### config.mk
export PLATFORM = ihp-sg13g2
export DESIGN_NAME = lector_conteos
export DESIGN_NICKNAME = d
export VERILOG_FILES = /design/src/rtl/lector_conteos.sv
export SDC_FILE = /design/constraint.sdc
export NUM_CORES = 1
export LEC_CHECK = 0
export ABC_AREA = 1
export ABC_CLOCK_PERIOD_IN_PS = 1300
export BUFFER_PORTS_ARGS = -buffer_cell sg13g2_buf_2
export CAP_MARGIN = 5
export CORE_UTILIZATION = 53
export CTS_CLUSTER_SIZE = 4
export DETAILED_ROUTE_END_ITERATION = 10
export PLACE_DENSITY = 0.8
export SYNTH_ARGS = -nofsm -noshare
export SYNTH_HDL_FRONTEND = slang
export SYNTH_SLANG_ARGS = --single-unit
### constraint.sdc
create_clock -name clk -period 1.3 [get_ports clk]
set_clock_uncertainty 0.1 [all_clocks]
set_input_delay 0.195 -clock clk [delete_from_list [all_inputs] [get_ports clk]]
set_output_delay 0.195 -clock clk [all_outputs]
set_load 0.02 [all_outputs]
### src/rtl/lector_conteos.sv
// lector_conteos: sweeps the four per-FIFO word counters of an upstream
// counter bank, strobing each captured count and accumulating their total.
//
// Handshake with the counter bank: the bank raises valid while its counts
// are readable. The sweep begins only once valid is seen. req is then high
// for one cycle with idx naming the FIFO. The count is taken from data in
// the following cycle, and valid must still be high at that point. If valid
// has dropped, the data is discarded and the sweep aborts with error set.
module lector_conteos #(
    parameter int DATA_BITS = 5,
    parameter int TIMEOUT   = 16
) (
    input  logic                   clk,
    input  logic                   rst,
    input  logic                   start,
    input  logic                   valid,
    input  logic [DATA_BITS-1:0]   data,
    output logic                   req,
    output logic [1:0]             idx,
    output logic [DATA_BITS-1:0]   cnt_out,
    output logic [1:0]             cnt_idx,
    output logic                   cnt_valid,
    output logic [DATA_BITS+1:0]   total,
    output logic                   busy,
    output logic                   done,
    output logic                   error,
    output logic [2:0]             dbg_state
);

    localparam int TW = (TIMEOUT > 1) ? $clog2(TIMEOUT) : 1;
    localparam logic [TW-1:0] TMAX = TW'(TIMEOUT - 1);

    typedef enum logic [2:0] {
        S_IDLE       = 3'd0,
        S_WAIT_VALID = 3'd1,
        S_REQ        = 3'd2,
        S_CAPTURE    = 3'd3,
        S_DONE       = 3'd4
    } state_t;

    state_t                 state_q, state_d;
    logic [1:0]             index_q, index_d;
    logic [TW-1:0]          tcount_q, tcount_d;
    logic [DATA_BITS-1:0]   cnt_out_q, cnt_out_d;
    logic [1:0]             cnt_idx_q, cnt_idx_d;
    logic                   cnt_valid_q, cnt_valid_d;
    logic [DATA_BITS+1:0]   total_q, total_d;
    logic                   error_q, error_d;

    // Next-state and datapath updates for the sweep sequencer
    always_comb begin
        state_d     = state_q;
        index_d     = index_q;
        tcount_d    = tcount_q;
        cnt_out_d   = cnt_out_q;
        cnt_idx_d   = cnt_idx_q;
        cnt_valid_d = 1'b0;
        total_d     = total_q;
        error_d     = error_q;
        case (state_q)
            S_IDLE: begin
                if (start) begin
                    state_d  = S_WAIT_VALID;
                    total_d  = '0;
                    error_d  = 1'b0;
                    tcount_d = '0;
                    index_d  = 2'd0;
                end
            end
            S_WAIT_VALID: begin
                if (valid) begin
                    state_d = S_REQ;
                end else if (tcount_q == TMAX) begin
                    state_d = S_DONE;
                    error_d = 1'b1;
                end else begin
                    tcount_d = tcount_q + 1'b1;
                end
            end
            S_REQ: begin
                state_d = S_CAPTURE;
            end
            S_CAPTURE: begin
                if (valid) begin
                    cnt_out_d   = data;
                    cnt_idx_d   = index_q;
                    cnt_valid_d = 1'b1;
                    // Four counts of DATA_BITS each fit in DATA_BITS+2 bits
                    total_d     = total_q + (DATA_BITS+2)'(data);
                    if (index_q == 2'd3) begin
                        state_d = S_DONE;
                    end else begin
                        index_d = index_q + 2'd1;
                        state_d = S_REQ;
                    end
                end else begin
                    error_d = 1'b1;
                    state_d = S_DONE;
                end
            end
            S_DONE: begin
                state_d = S_IDLE;
            end
            default: begin
                state_d = S_IDLE;
            end
        endcase
    end

    // State and datapath registers, cleared asynchronously by rst low
    always_ff @(posedge clk or negedge rst) begin
        if (!rst) begin
            state_q     <= S_IDLE;
            index_q     <= 2'd0;
            tcount_q    <= '0;
            cnt_out_q   <= '0;
            cnt_idx_q   <= 2'd0;
            cnt_valid_q <= 1'b0;
            total_q     <= '0;
            error_q     <= 1'b0;
        end else begin
            state_q     <= state_d;
            index_q     <= index_d;
            tcount_q    <= tcount_d;
            cnt_out_q   <= cnt_out_d;
            cnt_idx_q   <= cnt_idx_d;
            cnt_valid_q <= cnt_valid_d;
            total_q     <= total_d;
            error_q     <= error_d;
        end
    end

    // Moore outputs decoded from the state register
    always_comb begin
        req  = (state_q == S_REQ);
        busy = (state_q == S_WAIT_VALID) || (state_q == S_REQ) ||
               (state_q == S_CAPTURE);
        done = (state_q == S_DONE);
    end

    assign idx       = index_q;
    assign cnt_out   = cnt_out_q;
    assign cnt_idx   = cnt_idx_q;
    assign cnt_valid = cnt_valid_q;
    assign total     = total_q;
    assign error     = error_q;
    assign dbg_state = state_q;

endmodule

==> parameters.txt, run 1 <==
Parameter                              Value

CTS
  Clock Pin Slew Worst Setup and Hold Paths ... 0.08 ns
  Total clock buffers created by CTS ... 5
  Largest buffer count on any clock path ... 2
  TritonCTS clock tree ... built
  Number of buffers inserted for hold repair after clock tree synthesis ... 0
  Buffer cell driving the clock tree root ... buf_2
  Number of levels in the clock H-tree ... 2
  Clock insertion delay at the later pin of the skew report ... 0.21 ns
  Sink Count ... 25

Yosys
  Post-synth top area share ... 54.05%
  Register bit total from synthesis ... 25
  Largest cells by area after synthesis ... dfrbpq_1, nand2_1, a21oi_1
  Count of cell types in the netlist ... 23
  Number of warning messages in the yosys log ... 1
  Commonest cells post-synth ... nand2_1, dfrbpq_1, nor2_1
  Sequential element share of the synthesized area ... 54.05%
  Top_reg_cell synth ... dfrbpq_1
  Synthesized area ... 2266 um2
  Mean instance size in the synthesized netlist ... 16.07 um2
  Top cell type by total area after synthesis ... dfrbpq_1
  Post-Synthesis Cells ... 141
  Most frequently used cell type in the post-synthesis netlist ... nand2_1
  Number of nets in the synthesized netlist ... 150

Route
  Number of design-rule violations left by the first detailed-router iteration ... 41
  Detail-routed net length per standard cell ... 21.26 um
  Routed wl Metal4 ... 59 um
  Sum of Metal3 wire segment lengths after detailed routing ... 1744 um
  Count of unresolved DRC violations after routing ... 0
  Via density per instance ... 5.565
  Via count ... 1063
  DRT Pass-1 Iters ... 4
  Metal2 layer wirelength in the final routing ... 2256 um
  Total Wirelength ... 4060 um
  Number of nets with antenna violations after detailed routing ... 0

Worst setup path
  Startpoint type of the worst setup path ... flip-flop
  Cell with the most instances on the worst path ... nand2_1
  Cell chain of the critical path ... nand2_2, o21ai_1, nand2_1, nand2_1, nand2_1, nand2_2, nand2_2, nand2_2, nand2_1, nand2_1, nor2_1
  Worst setup path class ... reg -> reg
  Required time at the worst-slack endpoint ... 1.31 ns
  Setup crit end kind ... flip-flop
  Max stage delay on crit path ... 0.21 ns
  CP arrival ... 1.18 ns
  Worst Path Max Fanout ... 4
  Cell with the largest stage delay on the worst path ... dfrbpq_2

GRT
  Total routing usage reported by global routing ... 5.963%
  Vias in the first global route ... 1096
  Largest net degree at the start of global routing ... 9
  Final global-route overflow total ... 0
  Antenna violations before repair ... 0
  Global-route wire length before repair ... 6379 um

Power and ir drop
  Static leakage ... 92.20 nW
  Switching power as a share of total power ... 32.35%
  Proportion of power drawn by flip-flops and latches ... 54.9%
  Part of the total power dissipated in combinational logic ... 36.4%
  Net Switching ... 927.9 uW
  P_int ... 1.940 mW
  Power per Cell Area ... 1065 nW/um2
  Worst voltage drop across the vdd grid ... 9.044 mV
  Power share of the clock group ... 8.7%

Floorplanning
  Starting Density ... 57.82%
  Die span in x ... 100.4 um
  Total number of tap cells ... 0
  I/O pin cnt ... 33
  Die height ... 100.4 um
  Standard-cell rows ... 16
  Core region area ... 3919 um2
  Area of the die ... 10080 um2

Timing
  Final-report setup violation count ... 0
  Final worst-path cycle share ... 90.60%
  Max-slew violation count ... 0
  RSZ-0062 raised after global routing ... false
  Upper clock frequency limit ... 849.1 MHz
  Sum of negative setup slack ... 0 ns
  Final hold viol count ... 0
  Min Tclk post-route ... 1.178 ns
  Worst slew margin ... 90.48%
  Measured slew at the worst slew-check pin ... 0.2387 ns
  Number of max-fanout violations in the final report ... 0

Placed design
  Cell area reported after detailed placement ... 2598 um2
  Detail Placement HPWL ... 3216 um
  Final Wtd Congestion ... 0.4933
  Buffers added on ports ... 32

Final layout
  Share of layout cells above drive strength 1 ... 30.89%
  Final cell utilization of the core ... 68.75%
  Area taken by multi-input logic gates ... 927.2 um2
  Sequential cell area ... 1230 um2
  Antenna cells ... 0
  Final non-filler cell area ... 2694 um2
  Area growth from synthesis to layout ... 18.89%
  Filler Cells Inserted ... 192
  Final nets ... 199

Run
  Max Cap Viol ... 0

Run status
  Run status ... completed

Min path
  Path class of the lowest-slack min-delay path ... in -> reg
critical path: cells and delay by family, from the launching register on:
family	cells	cell delay, ns
DFF	1	0.21
AOI/OAI and AO/OA	1	0.13
and+or+nand+nor	10	0.64
layout by cell type (no fill, tap or decap), drive strengths merged:
master,instances
a21o,1
nand3,3
a21oi,12
xor2,3
and2,1
nor3,3
a221oi,1
mux2,4
inv,19
nor2b,5
nand2,34
nand2b,5
a22oi,2
o21ai,7
nor2,18
dfrbpq,25
buf,48
state kept, by name, summed over array words and instances (netlist names):
signal / flops
cnt_idx: 2
cnt_valid: 1
cnt_out: 5
total: 7
dbg_state: 3
tcount_q: 4
idx: 2
error: 1
through the flow:
stage	hold WS [ns]	setup WS, ns	instances	power, mW
final	0.07854	0.1222	191	2.868
after global placement	0.1814	0.1179	179	2.604
after CTS	0.06926	0.07245	187	2.870
after detailed placement	0.1861	0.06086	179	2.629
after global routing	0.06391	0.01085	191	3.026
after floorplan	0.1788	0.1792	141	2.253
final timing paths:
path	from	endpoint	slack, ns	cells past startpoint
max reg2reg	total[0]$_DFFE_PN0P_	total[6]$_DFFE_PN0P_	0.12	11
min in group asynchronous	rst	total[0]$_DFFE_PN0P_	0.12	1
max in group asynchronous	rst	total[3]$_DFFE_PN0P_	0.67	2
min reg2reg	total[6]$_DFFE_PN0P_	total[6]$_DFFE_PN0P_	0.21	2
min	data[0]	cnt_out[0]$_DFFE_PN0P_	0.08	3
max	total[0]$_DFFE_PN0P_	total[6]$_DFFE_PN0P_	0.12	11
power by group through the flow:
stage	registers, mW	clock network [mW]	logic, mW
after floorplan	1.71	0	0.545
after global placement	1.59	0	1.02
after detailed placement	1.59	0	1.04
after CTS	1.57	0.256	1.04
after global routing	1.60	0.281	1.15
final	1.57	0.250	1.04
per-layer routing:
layer | GRT usage [%] | up-vias | share of wire [%]
Metal1 | - | 565 | -
Metal2 | 14.83 | 481 | 56
Metal3 | 9.646 | 17 | 43
Metal4 | 0 | 0 | 1.5
Metal5 | 0 | - | 0
logic make-up (layout without fill, tap and decap cells):
logic type,count (synthesis),after routing,share of synthesized area [%]
multiplexers,4,4,3.203
flip-flops,25,25,54.05
XOR/XNOR,3,3,1.922
AO/OA/AOI/OAI,23,23,9.765
AND/OR/NAND/NOR,69,69,26.02
buffers and inverters,17,67,5.044
cell type report:
class	instances	area share (%)
clock buffers	5	1.684
flip-flops and latches	25	45.66
multi-input cells	99	34.41
clock inverters	3	0.6061
repair buffers	43	13.74
inverters	16	3.906
repair_timing:
item / 4_1_cts / 5_1_grt
hold endpoints to repair: 0 / 0
resized for setup: 0 / 3
endpoints found under the setup margin: 0 / 2
setup buffers: 0 / 4
No activity file was read; power rests on OpenSTA's default activity.
==> run 2: changes to the inputs <==
==> constraint.sdc (replaced) <==
create_clock -name clk -period 1.3 [get_ports clk]
set_clock_uncertainty 0.1 [all_clocks]
set_input_delay 0.39 -clock clk [delete_from_list [all_inputs] [get_ports clk]]
set_output_delay 0.39 -clock clk [all_outputs]
set_load 0.02 [all_outputs]
==> parameters.txt, run 2 (synthesis results as in run 1) <==
Parameter                              Value

Run status
  Run status ... completed

Worst setup path
  Startpoint type of the worst setup path ... flip-flop
  CP arrival ... 0.73 ns (-0.45 ns)
  Worst Path Max Fanout ... 4 (unchanged)
  Setup crit end kind ... primary output
  Worst setup path class ... reg -> out
  Required time at the worst-slack endpoint ... 0.81 ns (-0.50 ns)

Floorplanning
  Total number of tap cells ... 0 (unchanged)
  I/O pin cnt ... 33 (unchanged)
  Die span in x ... 100.4 um (unchanged)
  Standard-cell rows ... 16 (unchanged)
  Area of the die ... 10080 um2 (unchanged)
  Die height ... 100.4 um (unchanged)
  Starting Density ... 57.82% (unchanged)
  Core region area ... 3919 um2 (unchanged)

CTS
  Sink Count ... 25 (unchanged)
  Setup Fix Bufs, Post-CTS ... 0 (unchanged)
  Total clock buffers created by CTS ... 5 (unchanged)
  Number of buffers inserted for hold repair after clock tree synthesis ... 0 (unchanged)
  TritonCTS clock tree ... built
  Clock Pin Slew Worst Setup and Hold Paths ... 0.07 ns (about the same)
  Largest buffer count on any clock path ... 2 (unchanged)
  Clock insertion delay at the later pin of the skew report ... 0.21 ns (about the same)
  Number of levels in the clock H-tree ... 2 (unchanged)
  Buffer cell driving the clock tree root ... buf_2

Timing
  Final worst-path cycle share ... 93.91% (+3.3 points)
  RSZ-0062 raised after global routing ... false
  Number of max-fanout violations in the final report ... 0 (unchanged)
  Final-report setup violation count ... 0 (unchanged)
  Worst slew margin ... 93.98% (+3.5 points)
  Upper clock frequency limit ... 819.1 MHz (-3.5%)
  Min Tclk post-route ... 1.221 ns (+0.04314 ns)
  Sum of negative setup slack ... 0 ns (unchanged)
  Final hold viol count ... 0 (unchanged)
  Measured slew at the worst slew-check pin ... 0.1509 ns (-0.08778 ns)
  Minimum hold slack ... 0.2061 ns (+0.1276 ns)
  Max-slew violation count ... 0 (unchanged)

Power and ir drop
  Worst voltage drop across the vdd grid ... 8.435 mV (-6.7%)
  Power per Cell Area ... 1063 nW/um2 (-0.14%)
  Static leakage ... 90.25 nW (-2.1%)

Placed design
  Detail Placement HPWL ... 3287 um (+2.2%)
  Final Wtd Congestion ... 0.4774 (-3.2%)
  Cell area reported after detailed placement ... 2647 um2 (+1.9%)
  Buffers added on ports ... 32 (unchanged)

Final layout
  Filler Cells Inserted ... 187 (-2.6%)
  Final non-filler cell area ... 2716 um2 (+0.81%)
  Final nets ... 199 (unchanged)
  Most common library cell in the layout ignoring fill and taps ... buf_2
  Final cell utilization of the core ... 69.31% (+0.56 points)
  Share of layout cells above drive strength 1 ... 32.46% (+1.6 points)
  Antenna cells ... 0 (unchanged)
  Area growth from synthesis to layout ... 19.86%
  Commonest cells after routing, fill and taps aside ... buf_2, nand2_1, dfrbpq_1, inv_1
  Number of flip-flops in the largest register ... 7 (unchanged)

GRT
  Total routing usage reported by global routing ... 6.050% (+0.086 points)
  Largest net degree at the start of global routing ... 9 (unchanged)
  Final global-route overflow total ... 0 (unchanged)
  Vias in the first global route ... 1102 (+0.55%)
  Global-route wire length before repair ... 6451 um (+1.1%)
  Antenna violations before repair ... 0 (unchanged)

Route
  DRT Pass-1 Iters ... 4 (unchanged)
  Number of nets with antenna violations after detailed routing ... 0 (unchanged)
  Total Wirelength ... 4027 um (-0.81%)
  Count of unresolved DRC violations after routing ... 0 (unchanged)
  Detail-routed net length per standard cell ... 21.08 um (-0.81%)
  Via count ... 1073 (+0.94%)
  Via density per instance ... 5.618 (+0.94%)
  Number of design-rule violations left by the first detailed-router iteration ... 60 (+46%)

Run
  Max Cap Viol ... 0 (unchanged)

Min path
  Path class of the lowest-slack min-delay path ... reg -> reg
==> run 2: area by class of cell <==
class                           count  area [um2]  area share (%)
Multi-Input combinational cell     99       930.8           34.27
Inverter                           16       105.2           3.874
Sequential cell                    25        1228           45.22
Clock buffer                        5       45.36           1.670
Clock inverter                      3       16.33          0.6012
Timing Repair Buffer               43       390.1           14.36
==> run 2: through the flow <==
step	instances	power, mW	worst slack [ns]
floorplan	141	2.253	0.08789
global placement	183	2.625	0.01035
detailed placement	183	2.661	-0.03911
CTS	191	2.897	0.02069
global route	191	3.054	0.01256
finish	191	2.888	0.07911
==> run 2: critical path: stages (launching register included) <==
cell and delay [ns]:
dfrbpq_2 0.23, inv_4 0.04, nand2_1 0.08, nor2_2 0.07, buf_2 0.11
==> run 2: final timing paths <==
| check | cells after the start | to | slack, ns | startpoint |
|---|---|---|---|---|
| setup reg to reg | 10 | tcount_q[2]$_DFFE_PN0P_ | 0.12 | dbg_state[1]$_DFFE_PN0P_ |
| setup / recovery | 4 | req | 0.08 | dbg_state[2]$_DFFE_PN0P_ |
| hold / removal | 2 | cnt_idx[0]$_DFFE_PN0P_ | 0.21 | cnt_idx[0]$_DFFE_PN0P_ |
| min in group asynchronous | 1 | cnt_out[1]$_DFFE_PN0P_ | 0.32 | rst |
| max in group asynchronous | 2 | cnt_valid$_DFF_PN0_ | 0.57 | rst |
| hold reg to reg | 2 | cnt_idx[0]$_DFFE_PN0P_ | 0.21 | cnt_idx[0]$_DFFE_PN0P_ |
==> run 2: metal layers <==
metal,routed length [um],track usage (%),part of all wire (%),vias to the layer above
Metal1,-,-,-,569
Metal4,100,0,2.5,0
Metal5,0,0,0,-
Metal3,1798,9.495,45,19
Metal2,2128,15.43,53,485
==> run 2: what timing repair did <==
| item | CTS | global route |
|---|---|---|
| setup endpoints to repair | 0 | 1 |
| hold endpoints to repair | 0 | 0 |
| resized for setup | 0 | 3 |
==> run 2: power breakdown <==
part | internal [mW] | total (mW) | switching [mW]
Sequential | 1.44 | 1.58 | 0.136
Clock | 0.0843 | 0.246 | 0.162
Combinational | 0.427 | 1.06 | 0.636
Total | 1.95 | 2.89 | 0.934
==> run 3: changes to the inputs <==
--- a/config.mk
+++ b/config.mk
@@ -9,10 +9,11 @@
 export ABC_CLOCK_PERIOD_IN_PS = 1300
 export BUFFER_PORTS_ARGS = -buffer_cell sg13g2_buf_2
 export CAP_MARGIN = 5
-export CORE_UTILIZATION = 53
+export CORE_UTILIZATION = 55
+export CTS_BUF_LIST = sg13g2_buf_2 sg13g2_buf_4 sg13g2_buf_8
 export CTS_CLUSTER_SIZE = 4
 export DETAILED_ROUTE_END_ITERATION = 10
-export PLACE_DENSITY = 0.8
+export PLACE_DENSITY = 0.83
 export SYNTH_ARGS = -nofsm -noshare
 export SYNTH_HDL_FRONTEND = slang
 export SYNTH_SLANG_ARGS = --single-unit
==> parameters.txt, run 3 (synthesis results as in run 1) <==
Parameter                              Value

CTS
  Largest buffer count on any clock path ... 2 (unchanged)
  Sink Count ... 25 (unchanged)
  TritonCTS clock tree ... built
  Number of buffers inserted for hold repair after clock tree synthesis ... 0 (unchanged)
  Total clock buffers created by CTS ... 5 (unchanged)
  Buffer cell driving the clock tree root ... buf_2
  Count of cells resized by post-cts repair ... 0 (unchanged)
  Clock insertion delay at the later pin of the skew report ... 0.20 ns (about the same)
  Number of levels in the clock H-tree ... 2 (unchanged)
  Setup Fix Bufs, Post-CTS ... 0 (unchanged)
  Clock Pin Slew Worst Setup and Hold Paths ... 0.08 ns (about the same)

GRT
  Antenna violations before repair ... 0 (unchanged)
  Largest net degree at the start of global routing ... 9 (unchanged)
  Vias in the first global route ... 1139 (+3.4%)
  Total routing usage reported by global routing ... 6.412% (+0.36 points)
  Final global-route overflow total ... 0 (unchanged)
  Global-route wire length before repair ... 6926 um (+7.4%)

Worst setup path
  Family with the most delay on the worst path ... flip-flops
  CP arrival ... 0.71 ns (-0.02 ns)
  Worst reg2reg path endpoint ... tcount_q[2]$_DFFE_PN0P_
  Max stage delay on crit path ... 0.23 ns (about the same)
  Path length in cells of the critical path ... 4 (unchanged)
  Length in cells of the worst reg-to-reg path ... 10 (unchanged)
  Worst setup path class ... reg -> out
  Worst r2r src ... dbg_state[1]$_DFFE_PN0P_
  Cell with the largest stage delay on the worst path ... dfrbpq_2
  Cell chain of the critical path ... inv_4, nand2_1, nor2_2, buf_2
  Startpoint type of the worst setup path ... flip-flop
  Worst Path Max Fanout ... 4 (unchanged)
  CP startpoint ... dbg_state[2]$_DFFE_PN0P_
  Number of buffers and inverters on the critical path ... 2 (unchanged)
  Setup crit end kind ... primary output
  Setup crit end ... req
  Worst reg2reg setup slack ... 0.12 ns (about the same)
  Required time at the worst-slack endpoint ... 0.81 ns (about the same)

Timing
  RSZ-0062 raised after global routing ... false
  Sum of negative setup slack ... 0 ns (unchanged)
  Final worst-path cycle share ... 92.18% (-1.7 points)
  Worst slew margin ... 92.01% (-2.0 points)
  Final hold viol count ... 0 (unchanged)
  Minimum hold slack ... 0.2136 ns (+0.007513 ns)
  Min Tclk post-route ... 1.198 ns (-0.02249 ns)
  Final-report setup violation count ... 0 (unchanged)
  Max-slew violation count ... 0 (unchanged)
  Number of max-fanout violations in the final report ... 0 (unchanged)
  Upper clock frequency limit ... 834.4 MHz (+1.9%)
  Measured slew at the worst slew-check pin ... 0.2005 ns (+0.04954 ns)

Power and ir drop
  Worst voltage drop across the vdd grid ... 9.821 mV (+16%)
  Static leakage ... 84.78 nW (-6.1%)
  Total chip power ... 2.905 mW (+0.62%)
  Power per Cell Area ... 1056 nW/um2 (-0.65%)

Final layout
  Antenna cells ... 0 (unchanged)
  Filler Cells Inserted ... 190 (+1.6%)
  Area growth from synthesis to layout ... 21.38%
  Number of non-filler instances in the completed layout ... 194 (+1.6%)
  Area taken by multi-input logic gates ... 930.8 um2 (unchanged)
  Sequential cell area ... 1228 um2 (unchanged)
  Share of layout cells above drive strength 1 ... 31.44% (-1.0 points)
  Number of flip-flops in the largest register ... 7 (unchanged)
  Final nets ... 202 (+1.5%)
  Commonest cells after routing, fill and taps aside ... buf_2, nand2_1, dfrbpq_1, inv_1
  Most common library cell in the layout ignoring fill and taps ... buf_2

Placed design
  Buffers added on ports ... 32 (unchanged)
  Total instance count after detailed placement ... 186 (+1.6%)
  Final Wtd Congestion ... 0.4579 (-4.1%)
  Detail Placement HPWL ... 3355 um (+2.1%)

Floorplanning
  Core region area ... 3861 um2 (-1.5%)
  I/O pin cnt ... 33 (unchanged)
  Area of the die ... 9839 um2 (-2.4%)
  Die span in x ... 99.19 um (-1.2%)
  Die height ... 99.19 um (-1.2%)
  Standard-cell rows ... 16 (unchanged)
  Starting Density ... 58.69% (+0.87 points)
  Total number of tap cells ... 0 (unchanged)

Route
  Count of unresolved DRC violations after routing ... 0 (unchanged)
  Via density per instance ... 5.634 (+0.29%)
  DRT Pass-1 Iters ... 4 (unchanged)
  Via count ... 1093 (+1.9%)
  Number of nets with antenna violations after detailed routing ... 0 (unchanged)
  Number of design-rule violations left by the first detailed-router iteration ... 99 (+65%)
  Detail-routed net length per standard cell ... 21.05 um (-0.18%)
  Total Wirelength ... 4083 um (+1.4%)

Min path
  Path class of the lowest-slack min-delay path ... reg -> reg
  Hold path startpoint ... cnt_idx[0]$_DFFE_PN0P_

Run
  Max Cap Viol ... 0 (unchanged)

Run status
  Run status ... completed
run 3: cell count changes in the layout (fill, tap and decap cells not counted), sizes merged:
| cell | before | now |
|---|---|---|
| buf | 48 | 51 |
run 3: worst min path at each step:
| stage | endpoint | cells after the start | slack, ns |
|---|---|---|---|
| after floorplan | tcount_q[3]$_DFFE_PN0P_ | 2 | 0.18 |
| after global placement | error$_DFFE_PN0P_ | 2 | 0.19 |
| after detailed placement | cnt_idx[0]$_DFFE_PN0P_ | 2 | 0.19 |
| after CTS | total[6]$_DFFE_PN0P_ | 2 | 0.22 |
| after global routing | error$_DFFE_PN0P_ | 2 | 0.24 |
| final | cnt_idx[0]$_DFFE_PN0P_ | 2 | 0.21 |
run 3: per-stage QoR:
step / setup WS, ns / utilization [%] / instance area, um2
4_1_cts: 0.04292 / 71.05 / 2743
3_5_place_dp: -0.06552 / 69.45 / 2682
3_3_place_gp: 0.008433 / 69.45 / 2682
6_report: 0.1016 / 71.24 / 2751
5_1_grt: 0.004760 / 71.24 / 2751
2_1_floorplan: 0.08789 / - / 2266
run 3: area by class of cell:
cell class | count | area share, %
Clock buffer | 5 | 1.649
Clock inverter | 3 | 0.5937
Inverter | 16 | 3.826
Multi-Input combinational cell | 99 | 33.84
Sequential cell | 25 | 44.66
Timing Repair Buffer | 46 | 15.44
run 3: where the power goes:
part	switching (mW)	internal, mW
logic	0.645	0.437
clock network	0.158	0.0844
registers	0.139	1.44
total	0.942	1.96
run 3: worst min-delay path: stages, from the launching register on:
cell and delay (ns):
dfrbpq_1 0.20, inv_1 0.03, a21oi_1 0.05
run 3: routing by layer:
metal / routed length, um / global-route usage, %
Metal5: 5 / 0
Metal4: 86 / 0
Metal3: 1768 / 9.927
Metal2: 2222 / 16.51
